===== src/rtl/rr_hold_arbiter.sv =====
// Round-robin arbiter with a bounded hold time per grant.
// A grant lasts while the owner keeps requesting, up to MAX_HOLD cycles.
// Every grant is followed by at least one idle (GAP) cycle. Arbitration
// resumes one position past the most recent winner.
module rr_hold_arbiter #(
  parameter int unsigned N        = 4,
  parameter int unsigned MAX_HOLD = 8
) (
  input  logic                 clk,
  input  logic                 resetn,
  input  logic                 en,
  input  logic [N-1:0]         req,
  output logic [N-1:0]         gnt,
  output logic [$clog2(N)-1:0] gnt_id,
  output logic                 busy,
  output logic                 timeout
);

  localparam int unsigned   IW         = $clog2(N);
  localparam int unsigned   CW         = $clog2(MAX_HOLD + 1);
  localparam logic [CW-1:0] HOLD_LIMIT = CW'(MAX_HOLD);
  localparam logic [IW-1:0] LAST_RST   = IW'(N - 1);

  typedef enum logic [1:0] {
    IDLE  = 2'b00,
    GRANT = 2'b01,
    GAP   = 2'b10
  } state_t;

  state_t        state, state_nxt;
  logic [N-1:0]  gnt_nxt;
  logic [IW-1:0] gnt_id_nxt;
  logic [IW-1:0] last, last_nxt;
  logic [CW-1:0] hold_cnt, hold_nxt;
  logic          timeout_nxt;
  logic [IW-1:0] win;
  logic          found;
  int unsigned   idx;

  // Winner search: first set request bit upward from last+1, wrapping.
  always_comb begin
    win   = '0;
    found = 1'b0;
    idx   = 0;
    for (int unsigned k = 1; k <= N; k++) begin
      idx = (32'(last) + k) % N;
      if (!found && req[IW'(idx)]) begin
        found = 1'b1;
        win   = IW'(idx);
      end
    end
  end

  // Next-state and registered-output values.
  always_comb begin
    state_nxt   = state;
    gnt_nxt     = gnt;
    gnt_id_nxt  = gnt_id;
    last_nxt    = last;
    hold_nxt    = hold_cnt;
    timeout_nxt = 1'b0;
    case (state)
      IDLE, GAP: begin
        gnt_nxt = '0;
        if (en && found) begin
          state_nxt     = GRANT;
          gnt_nxt[win]  = 1'b1;
          gnt_id_nxt    = win;
          last_nxt      = win;
          hold_nxt      = CW'(1);
        end else begin
          state_nxt = IDLE;
        end
      end
      GRANT: begin
        // gnt_id always names the current owner while in GRANT.
        if (req[gnt_id] && (hold_cnt < HOLD_LIMIT)) begin
          hold_nxt = hold_cnt + CW'(1);
        end else begin
          state_nxt   = GAP;
          gnt_nxt     = '0;
          timeout_nxt = req[gnt_id];
        end
      end
      default: begin
        state_nxt = IDLE;
        gnt_nxt   = '0;
      end
    endcase
  end

  // State and output registers with asynchronous active-low reset.
  always_ff @(posedge clk or negedge resetn) begin
    if (!resetn) begin
      state    <= IDLE;
      gnt      <= '0;
      gnt_id   <= '0;
      busy     <= 1'b0;
      timeout  <= 1'b0;
      hold_cnt <= '0;
      last     <= LAST_RST;
    end else begin
      state    <= state_nxt;
      gnt      <= gnt_nxt;
      gnt_id   <= gnt_id_nxt;
      busy     <= |gnt_nxt;
      timeout  <= timeout_nxt;
      hold_cnt <= hold_nxt;
      last     <= last_nxt;
    end
  end

endmodule


===== config.mk =====
export PLATFORM = asap7
export DESIGN_NAME = rr_hold_arbiter
export DESIGN_NICKNAME = d
export VERILOG_FILES = /design/src/rtl/rr_hold_arbiter.sv
export SDC_FILE = /design/constraint.sdc
export NUM_CORES = 1
export LEC_CHECK = 0
export BUFFER_PORTS_ARGS = -buffer_cell BUFx3_ASAP7_75t_R
export CORE_ASPECT_RATIO = 1.25
export CORE_MARGIN = 3
export CORE_UTILIZATION = 46
export CORNER = WC
export CTS_BUF_LIST = BUFx2_ASAP7_75t_R BUFx4_ASAP7_75t_R BUFx8_ASAP7_75t_R
export DETAILED_ROUTE_END_ITERATION = 8
export GPL_TIMING_DRIVEN = 0
export PLACE_DENSITY = 0.67
export SLEW_MARGIN = 30
export SYNTH_ARGS = -nofsm -noshare
export SYNTH_HDL_FRONTEND = slang
export SYNTH_SLANG_ARGS = --single-unit
export TNS_END_PERCENT = 5

===== constraint.sdc =====
# times in ps, capacitances in fF
create_clock -name clk -period 540 [get_ports clk]
set_input_delay 108 -clock clk [delete_from_list [all_inputs] [get_ports clk]]
set_output_delay 108 -clock clk [all_outputs]
set_load 1 [all_outputs]

Yosys cells after proc, flatten, opt, wreduce, memory -nomap -nowiden
Cells that the tools add are included.
{ "totals": {"out_inout_bits": 8, "word_cells": 71, "reg_bits": 16, "input_bits": 7} }
{ "classes": {"mux": 31, "addsub": 5, "reduce_logical": 15, "n_lt_le_gt_ge": 8, "n_eq_ne": 5} }
{ "ops": {"columns": ["op", "count"], "rows": [
  ["< comparator 2 x 3 -> 1 bit, second input constant", 6],
  ["two-way mux 4 bit", 4],
  ["one-hot mux 4 bit (2 select lines)", 2],
  ["two-way mux 1 bit", 13],
  ["binary-select mux 1 bit (select 2 bit)", 5],
  ["two-way mux 2 bit", 5],
  ["logical AND 1 bit", 6],
  ["!= test 2 bit, second input constant", 3],
  ["adder 2 x 1 -> 2 bit, second input constant", 2],
  ["adder 2 bit, second input constant", 2],
  ["adder 4 x 1 -> 4 bit, second input constant", 1],
  ["< comparator 4 bit, second input constant", 1],
  ["one-hot mux 2 bit (2 select lines)", 1],
  ["OR reduction 4 bit", 1],
  ["zero test 1 bit", 3],
  ["AND reduction 3 bit", 1],
  ["demux 1 bit (select 2 bit)", 1],
  ["== test 2 x 1 -> 1 bit, second input constant", 1],
  ["== test 2 bit, second input constant", 1],
  ["greater-or-equal comparator 2 x 1 -> 1 bit, second input constant", 1],
  ["zero test 2 bit", 1],
  ["AND reduction 2 bit", 1],
  ["nonzero test 2 bit", 1],
  ["OR reduction 2 bit", 1]
]} }

Depth between registers and ports, before layout
Gate-level depths: netlist (run 1).
{ "depth": {"depth_word": 20, "mapped_depth": 6} }

Least setup slack after synthesis (run 1)
Ideal clock, no wire load.
{ "synth_path": {"kind": "reg2reg", "from": "register gnt_id[0]", "to": "register hold_cnt[3]", "path_stages_with_launch": 7, "setup_ps": 35.9, "required_ps": 504.1, "arrival_time_ps": 394.6, "path_buffers": 1, "slack_ps": 109.5, "cell_sequence": "DFFASRHQNx1 > NAND2x1 > OA211x2 > OR5x1 > BUFx6f > OR3x1 > NAND2x1"} }
{ "synth_via": {"elab_chain_len": 5} }
{ "synth_lines": {"columns": ["element", "line_no", "source"], "rows": [
  ["start: declaration", "14", "output logic [$clog2(N)-1:0] gnt_id,"],
  ["start signal: assignment", "105", "gnt_id <= gnt_id_nxt;"],
  ["binary-select mux 1 bit (select 2 bit)", "77", "if (req[gnt_id] && (hold_cnt < HOLD_LIMIT)) begin"],
  ["two-way mux 1 bit (not written as such)", "77", null],
  ["logical AND 1 bit", "77", null],
  ["!= test 2 bit (no source line)", null, null],
  ["AND reduction 3 bit (no source line)", null, null],
  ["end signal: assignment", "108", "hold_cnt <= hold_nxt;"],
  ["end: declaration", "34", "logic [CW-1:0] hold_cnt, hold_nxt;"]
]} }
Every way passes these cells. The select of a mux whose other input is x is not followed.
A chain may end at the register's enable or synchronous reset.

Worst setup path in the final report (run 1)
{ "layout_path": {"from": "register gnt_id[0]", "to": "register hold_cnt[0]"} }
Same word-level chain as after synthesis.

==> run metrics, run 1 <==
status=complete, no violations; sequential power share=slightly above 40%; via count=between 800 and 900; Netlist Area Pre-Place=12.6 µm²; RSZ-0062 raised after global routing=false; Post-synth ARST share=100%; design area=15.8 µm²; DR vias/cell=~5.3; Int Pwr=around 0.071 mW; Area Growth Syn to Fin=26.0%; CP arrival=just under 500 ps; CTS Buf Count=3; DP Cell Count=around 160; final setup fails=0; fin crit share=between 80% and 90%; CP max FO=10; CTS Sinks=16; Tightest Pin Transition=~160 ps; full die area=roughly 130 µm²; GRT Total Usage=2.32%; Avg WL per Cell=1.47 µm; core area=about 25 µm²; Synth cell types=21; vias in the first global route=842; # resized after CTS=0; Syn Area/Cell=0.141 µm²; clock-pin slew on the worst setup and hold paths=between 30 and 40 ps; Top FF cell, synth=DFFASRHQNx1; routed wl M4=a little over 30 µm; Pre-antenna DRT Iters=2; Reg2Reg Depth=6; Root Driver=BUFx2; Fin. Hold Viols=0; RR Startpoint=gnt_id[0]$_DFFE_PN0P_; min Tclk post-route=between 400 and 500 ps; post-CTS setup buffers=0; commonest cells after routing, fill and taps aside=DFFASRHQNx1, TIEHIx1, INVx1, BUFx3; Net Sw Frac=39.3%; Initial Util=~50%; RePlAce Congestion=0.490; NetSw=0.0460 mW; Worst EP required=575 ps; slew margin rel.=a little under 50%; DRT antenna net count=0; Post-DP Area=~16 µm²; Comb pwr share=48.3%; drt total wl=237 µm; area of the multi-input gates=between 5 and 6 µm²; Max Slew Vio Count=0; clock power share=between 10% and 20%; grt total ovfl=0; DRC=0; detailed placer's ending HPWL=slightly below 200 µm; r2r setup slk=about 85 ps; IO buf count=14; sequential standard cell area=between 6 and 7 µm²; final worst slack=85.0 ps; Non-Filler Instances=around 160; Clock Skew=between 4 and 5 ps; Skew-Pair Late Insertion Delay=62 ps; Top Layer Used=M5; crit path kind=reg -> reg; sequential-to-total area share from yosys stat=approximately half; first-pass GRT wire length=375 µm; M3 routed WL=115 µm; antenna fix cells=0; setup TNS=0 ps; # H-tree levels=1; Mapped Cells=89; min-delay worst type=in -> async; TritonCTS clock tree=built; Max VDD drop=~3.4 mV; cts-stage hold buffer count=0; reg2reg end=hold_cnt[0]$_DFFE_PN0P_; pwr dens=7400 nW/µm²; Max Cap Viol=0; Initial DRC Count=34; Final nets=130; synthesized flop and latch total=16; Max Buffers Root-to-Sink=2; Die Y=11.8 µm; Ys Warns=1; io pins=15; Die Width=between 10 and 15 µm; pre-CTS setup slack=74.2 ps; Max Clock Freq=about 2200 MHz; Placement Rows=20; largest net degree at the start of global routing=17; CP Capture Type=register; Startpoint Class=register; share of layout cells above drive strength 1=28.1%; Leak=147 nW; Filler cells=between 150 and 200; M2 wire length=around 87 µm
-- per-stage QoR --
step / hold WS, ps / total power, mW / utilization [%]
3_5_place_dp: 88.7 / 0.106 / 62.3
3_3_place_gp: 86.9 / 0.106 / 62.3
6_report: 40.5 / 0.117 / 63.1
5_1_grt: 35.9 / 0.122 / 63.1
2_1_floorplan: 65.2 / 0.0923 / -
4_1_cts: 39.8 / 0.118 / 63.1
-- critical path, stage by stage (launching register included) --
cell         delay (ps)
DFFASRHQNx1         124
NAND2x1              22
OA211x2              59
OR5x1               104
BUFx6f               51
NAND3x1              28
OA21x2               38
-- sequential cells by signal (all words and copies together), names as in the netlist --
| name | cells |
|---|---|
| gnt | 4 |
| hold_cnt | 4 |
| gnt_id | 2 |
| last | 2 |
| state | 2 |
| busy | 1 |
| timeout | 1 |
-- kinds of logic after synthesis --
logic type / share of synthesized area [%]
AOI/OAI and AO/OA: 21.5
buffers and inverters: 7.19
DFF: 48.3
other: 0.348
and+or+nand+nor: 22.7
-- how the worst max path moves through the flow --
stage	start	end	slack, ps	cells after the start
after detailed placement	req[2]	hold_cnt[3]$_DFFE_PN0P_	74	7
after global placement	req[0]	hold_cnt[3]$_DFFE_PN0P_	75	7
after CTS	gnt_id[0]$_DFFE_PN0P_	hold_cnt[0]$_DFFE_PN0P_	84	6
final	gnt_id[0]$_DFFE_PN0P_	hold_cnt[0]$_DFFE_PN0P_	85	6
after floorplan	gnt_id[0]$_DFFE_PN0P_	hold_cnt[3]$_DFFE_PN0P_	109	6
after global routing	gnt_id[0]$_DFFE_PN0P_	hold_cnt[0]$_DFFE_PN0P_	70	6
-- cell usage after synthesis (3+ instances only) --
library cell / instances / area, µm²
AND3x1: 3 / 0.262
AOI21x1: 6 / 0.700
OA211x2: 4 / 0.467
NOR2x1: 3 / 0.262
AO21x1: 8 / 0.700
DFFASRHQNx1: 16 / 6.07
OR3x1: 3 / 0.262
NAND2x1: 8 / 0.700
OA21x2: 3 / 0.306
OR2x2: 4 / 0.350
AND2x2: 3 / 0.262
INVx1: 14 / 0.612
-- power by group through the flow --
stage	logic, mW	clock network [mW]	registers [mW]
floorplan	0.0443	0	0.0480
global placement	0.0568	0	0.0491
detailed placement	0.0571	0	0.0493
CTS	0.0572	0.0124	0.0485
global route	0.0599	0.0134	0.0493
finish	0.0566	0.0122	0.0484
-- layout make-up --
class                           count  area share (%)
Buffer                              2            1.38
Clock buffer                        3            1.38
Inverter                           15            4.33
Multi-Input combinational cell     55            35.1
Sequential cell                    16            38.3
Tap cell                           40            7.37
Tie cell                           16            4.42
Timing Repair Buffer               14            7.73
-- layer usage --
layer / track usage [%] / vias to the layer above
M1: - / 346
M2: 4.01 / 472
M3: 4.71 / 33
M4: 1.99 / 5
M5: 0.676 / 0
M6: 0 / 0
M7: 0 / -
Note: power is estimated with default switching activity, not from simulation.
==> inputs of run 2 (changes only) <==
--- a/config.mk
+++ b/config.mk
@@ -13,7 +13,7 @@
 export CTS_BUF_LIST = BUFx2_ASAP7_75t_R BUFx4_ASAP7_75t_R BUFx8_ASAP7_75t_R
 export DETAILED_ROUTE_END_ITERATION = 8
 export GPL_TIMING_DRIVEN = 0
-export PLACE_DENSITY = 0.67
+export PLACE_DENSITY = 0.7
 export SLEW_MARGIN = 30
 export SYNTH_ARGS = -nofsm -noshare
 export SYNTH_HDL_FRONTEND = slang
==> constraint.sdc (replaced) <==
# times in ps, capacitances in fF
create_clock -name clk -period 394 [get_ports clk]
set_input_delay 78.8 -clock clk [delete_from_list [all_inputs] [get_ports clk]]
set_output_delay 78.8 -clock clk [all_outputs]
set_load 1 [all_outputs]
==> run 2 against run 1 <==
Against the previous run: the run now ends with setup timing unresolved; hold slack got worse by 32 ps; clock power increased by 39%; via count increased by 3.4%; combinational power increased by 45%; count of clock-buffer cells in the layout unchanged; non-clock buffer count increased by 3; critical path depth unchanged; utilization increased by 1.2 points; cell area increased by 1.8%; power increased by 41%; die area unchanged; critical path type unchanged; largest cell class unchanged; highest routed layer unchanged.
==> run metrics, run 2 (synthesized netlist as in run 1, its figures left out) <==
Total Power=0.166 mW (+41%); full die area=126 µm² (unchanged); setup TNS=-152 ps (-152 ps); commonest cells after routing, fill and taps aside=DFFASRHQNx1, TIEHIx1, BUFx3, INVx1; RePlAce Congestion=0.496 (+1.2%); min-delay worst type=in -> async; Reg2Reg Depth=6 (unchanged); antenna fix cells=0 (unchanged); Non-Filler Instances=164 (+1.9%); slew margin rel.=48.9% (+0.21 points); CP max FO=6 (-4); biggest regs=gnt (4), hold_cnt (4); Avg WL per Cell=1.49 µm (+1.5%); Max VDD drop=3.81 mV (+14%); io pins=15 (unchanged); IO buf count=14 (unchanged); Hold WS=8.73 ps (-31.7 ps); M2 wire length=84 µm (-3.4%); drt total wl=245 µm (+3.4%); pwr dens=10300 nW/µm² (+39%); cts-stage hold buffer count=0 (unchanged); Worst EP required=432 ps (-142 ps); vias in the first global route=886 (+5.2%); Leak=152 nW (+3.4%); Area Growth Syn to Fin=28.3%; final setup fails=7 (+7); Initial Util=50.1% (unchanged); fin crit share=109% (+24 points); Max Slew Vio Count=0 (unchanged); clock-pin slew on the worst setup and hold paths=42 ps (+2 ps); CTS Sinks=16 (unchanged); min Tclk post-route=428 ps (-26.8 ps); share of layout cells above drive strength 1=30.6% (+2.5 points); Initial DRC Count=7 (-79%); Clock Skew=6.04 ps (+1.59 ps); Max Cap Viol=0 (unchanged); Die Width=10.7 µm (unchanged); largest net degree at the start of global routing=17 (unchanged); status=finished, violations left; CP arrival=467 ps (-23 ps); DRT antenna net count=0 (unchanged); DR vias/cell=5.40 (+1.5%); Startpoint Class=register; GRT Total Usage=2.47% (+0.14 points); Pre-antenna DRT Iters=2 (unchanged); detailed placer's ending HPWL=199 µm (+0.56%); # H-tree levels=1 (unchanged); failing checks=setup timing; CP Capture Type=register; Final nets=133 (+2.3%); TritonCTS clock tree=built; grt total ovfl=0 (unchanged); CTS Buf Count=3 (unchanged); Final Util=64.3% (+1.2 points); via count=885 (+3.4%); Root Driver=BUFx2; Fin. Hold Viols=0 (unchanged); Max Clock Freq=2340 MHz (+6.2%); RSZ-0062 raised after global routing=true; routed wl M4=35 µm (+13%); Skew-Pair Late Insertion Delay=63 ps (+2 ps); first-pass GRT wire length=399 µm (+6.4%); Max Buffers Root-to-Sink=2 (unchanged); Tightest Pin Transition=163 ps (-0.660 ps); M3 routed WL=118 µm (+2.6%); final worst slack=-34.2 ps (-119 ps); Die Y=11.8 µm (unchanged); core area=25.1 µm² (unchanged); DP Cell Count=158 (unchanged); Placement Rows=20 (unchanged); DRC=0 (unchanged); crit path kind=reg -> reg
==> run 2: changes by cell type in the layout (fill, tap and decap cells not counted), sizes merged <==
cell and change:
BUF +3
==> run 2: cell type report <==
| type | count | area, µm² |
|---|---|---|
| fillers | 148 | 8.95 |
| multi-input cells | 55 | 5.61 |
| inverters | 15 | 0.685 |
| repair buffers | 17 | 1.46 |
| well taps | 40 | 1.17 |
| tie cells | 16 | 0.700 |
| plain buffers | 2 | 0.219 |
| clock buffers | 3 | 0.219 |
| flip-flops and latches | 16 | 6.07 |
==> run 2: critical path, cell delays in order, from the launching register on <==
cell and delay [ps]:
DFFASRHQNx1 121, NAND2x1 21, OA211x2 56, OR5x1 89, BUFx3 39, OR4x1 62
OAI21x1 14
==> run 2: metrics by stage <==
stage,area (µm²),setup WS [ps]
after floorplan,13.2,-32.6
after global placement,15.6,-53.0
after detailed placement,15.6,-56.3
after CTS,16.1,-33.5
after global routing,16.1,-44.5
final,16.1,-34.2
==> run 2: path summary, 6_finish.rpt <==
check                           slack (ps)                 endpoint                     from
min in group clk                        72         gnt[3]$_DFF_PN0_                       en
worst max register to register         -34  hold_cnt[2]$_DFFE_PN0P_    gnt_id[0]$_DFFE_PN0P_
worst min-delay path                     9  hold_cnt[2]$_DFFE_PN0P_                   resetn
worst max-delay path                   -34  hold_cnt[2]$_DFFE_PN0P_    gnt_id[0]$_DFFE_PN0P_
max in group asynchronous              332      last[1]$_DFFE_PN1P_                   resetn
worst min register to register          86  hold_cnt[2]$_DFFE_PN0P_  hold_cnt[2]$_DFFE_PN0P_
==> run 2: layer usage <==
| metal | part of all wire, % | up-vias | GRT usage (%) |
|---|---|---|---|
| M6 | 0 | 0 | 0 |
| M3 | 48 | 36 | 4.79 |
| M1 | - | 352 | - |
| M2 | 34 | 486 | 4.69 |
| M4 | 14 | 11 | 1.83 |
| M5 | 2.4 | 0 | 0.773 |
| M7 | 0 | - | 0 |
==> run 2: timing repair <==
item	CTS	global route
endpoints found under the setup margin	11	9
pin swaps	4	0
resized for setup	1	0
setup buffers	3	0
==> run 2: report_power, final <==
part,leakage [nW],switching (mW),internal [mW]
Sequential,34.9,0.0142,0.0522
Combinational,114,0.0401,0.0421
Clock,2.83,0.0107,0.00614
Total,152,0.0650,0.100
==> inputs of run 3 (changes only) <==
--- a/config.mk
+++ b/config.mk
@@ -14,6 +14,7 @@
 export DETAILED_ROUTE_END_ITERATION = 8
 export GPL_TIMING_DRIVEN = 0
 export PLACE_DENSITY = 0.7
+export REMOVE_ABC_BUFFERS = 1
 export SLEW_MARGIN = 30
 export SYNTH_ARGS = -nofsm -noshare
 export SYNTH_HDL_FRONTEND = slang
==> run 3 against run 2 <==
Against the previous run: the flow still finishes with violations (setup timing); first-iteration DRC count increased to 2.6 times the previous value; utilization is 0.058 points higher; count of clock-buffer cells in the layout stayed put; clock power hardly changed; global-route usage decreased by 0.12 points; combinational power fell by 1%; register-to-register slack better by 6 ps; worst setup slack improved by 5.9 ps; critical path type unchanged; hold slack improved by 0.33 ps; cell area about the same; clock skew fell by 0.52 ps; fmax is 1.4% higher; critical endpoint is now hold_cnt[1]$_DFFE_PN0P_.
==> run metrics, run 3 (synthesized netlist as in run 1, its figures left out) <==
Clock Skew=5.52 ps (-0.522 ps); via count=883 (-0.23%); crit path kind=reg -> reg; Startpoint Class=register; CP peak stage delay=115 ps (-7 ps); slowest cell on the critical path=DFFASRHQNx1; DRT antenna net count=0 (unchanged); worst-path cell chain=NAND2x1 > OA211x2 > OR5x2 > BUFx3 > OR3x1 > AND3x1; M3 routed WL=104 µm (-12%); cts-stage hold buffer count=0 (unchanged); Worst EP required=452 ps (+19 ps); routed wl M4=39 µm (+11%); RePlAce Congestion=0.479 (-3.4%); CP Capture Type=register; NetSw=0.0650 mW (about the same); Leak=152 nW (+0.10%); clock power share=10.2% (about the same); GRT Total Usage=2.35% (-0.12 points); CP max FO=7 (+1); # H-tree levels=1 (unchanged); full die area=126 µm² (unchanged); Fin. Hold Viols=0 (unchanged); Max Slew Vio Count=0 (unchanged); IO buf count=14 (unchanged); Skew-Pair Late Insertion Delay=63 ps (about the same); DR vias/cell=5.38 (-0.23%); pwr dens=10300 nW/µm² (about the same); antenna fix cells=0 (unchanged); gr busiest metal=M3; RSZ-0062 raised after global routing=true; io pins=15 (unchanged); Max Cap Viol=0 (unchanged); fin crit share=107% (-1.5 points); DRC=0 (unchanged); Comb pwr share=49.0% (-0.7 points); min Tclk post-route=422 ps (-5.87 ps); pre-CTS setup slack=-84.2 ps (-27.9 ps); sequential power share=40.8% (+0.7 points); Die Width=10.7 µm (unchanged); Initial Util=50.1% (unchanged); Final nets=133 (unchanged); Max Buffers Root-to-Sink=2 (unchanged); status=finished, violations left; M3 Use GR=4.30% (-0.48 points); Area Growth Syn to Fin=28.4% (about the same); Avg WL per Cell=1.42 µm (-4.9%); Max VDD drop=3.73 mV (-2.2%); Non-Filler Instances=164 (unchanged); detailed placer's ending HPWL=187 µm (-6.1%); Net Sw Frac=39.2% (-0.058 points); share of layout cells above drive strength 1=31.5% (+0.81 points); final worst slack=-28.3 ps (+5.87 ps); slew margin rel.=49.5% (+0.57 points); CP arrival=480 ps (+13 ps); Root Driver=BUFx2; Hold WS=9.06 ps (+0.332 ps); TritonCTS clock tree=built; grt M2 use=4.22% (-0.47 points); M2 wire length=77 µm (-8.3%); final setup fails=10 (+3); CTS Sinks=16 (unchanged); CTS Buf Count=3 (unchanged); Die Y=11.8 µm (unchanged); Final Util=64.4% (about the same); GR Util M4=2.09% (+0.26 points); clock-pin slew on the worst setup and hold paths=41 ps (about the same); Tightest Pin Transition=162 ps (-1.83 ps); core area=25.1 µm² (unchanged); Pre-antenna DRT Iters=2 (unchanged); biggest regs=gnt (4), hold_cnt (4); r2r setup slk=-28 ps (+6 ps); failing checks=setup timing; drt total wl=233 µm (-4.9%); DP Cell Count=156 (-1.3%); Initial DRC Count=18 (+11); largest net degree at the start of global routing=17 (unchanged); vias in the first global route=861 (-2.8%); Max Clock Freq=2370 MHz (+1.4%); Int Pwr=0.101 mW (+0.25%); Placement Rows=20 (unchanged); commonest cells after routing, fill and taps aside=DFFASRHQNx1, TIEHIx1, BUFx3, INVx1; min-delay worst type=in -> async; first-pass GRT wire length=379 µm (-5.0%); grt total ovfl=0 (unchanged)
run 3: final cells by class:
class | count | area [µm²]
Inverter | 15 | 0.685
Clock buffer | 3 | 0.219
Timing Repair Buffer | 19 | 1.68
Tie cell | 16 | 0.700
Sequential cell | 16 | 6.07
Multi-Input combinational cell | 55 | 5.63
Tap cell | 40 | 1.17
Fill cell | 151 | 8.94
run 3: worst max-delay path, delay by kind of cell (launching register included):
family	cells	cell delay [ps]
buf+inv	1	42
flops	1	115
simple gates	4	204
compound gates	1	55
run 3: metal layers:
metal	share of wire, %	vias to the layer above
M3	45	45
M4	17	9
M2	33	477
M1	-	352
M6	0	0
M5	4.7	0
M7	0	-
run 3: power groups by stage:
stage	registers, mW	clock network (mW)	logic [mW]
after floorplan	0.0674	0	0.0556
after global placement	0.0688	0	0.0719
after detailed placement	0.0692	0	0.0730
after CTS	0.0677	0.0175	0.0822
after global routing	0.0691	0.0184	0.0860
final	0.0677	0.0168	0.0813
run 3: timing repair:
| item | 4_1_cts | 5_1_grt |
|---|---|---|
| resized for setup | 3 | 0 |
| setup buffers | 5 | 0 |
| endpoints found under the setup margin | 11 | 11 |
| pin swaps | 3 | 1 |
run 3: path summary, 6_finish.rpt:
kind | start | to | cells past startpoint
setup / recovery | gnt_id[0]$_DFFE_PN0P_ | hold_cnt[1]$_DFFE_PN0P_ | 6
hold reg to reg | hold_cnt[2]$_DFFE_PN0P_ | hold_cnt[2]$_DFFE_PN0P_ | 1
setup reg to reg | gnt_id[0]$_DFFE_PN0P_ | hold_cnt[1]$_DFFE_PN0P_ | 6
hold / removal | resetn | gnt[0]$_DFF_PN0_ | 1
min in group clk | en | gnt[3]$_DFF_PN0_ | 4
max in group asynchronous | resetn | last[0]$_DFFE_PN1P_ | 1
run 3: through the flow:
step	area [µm²]	setup TNS (ps)	total power, mW
2_1_floorplan	13.0	-302	0.123
3_3_place_gp	15.4	-506	0.141
3_5_place_dp	15.4	-570	0.142
4_1_cts	16.1	-156	0.167
5_1_grt	16.1	-279	0.174
6_report	16.1	-170	0.166
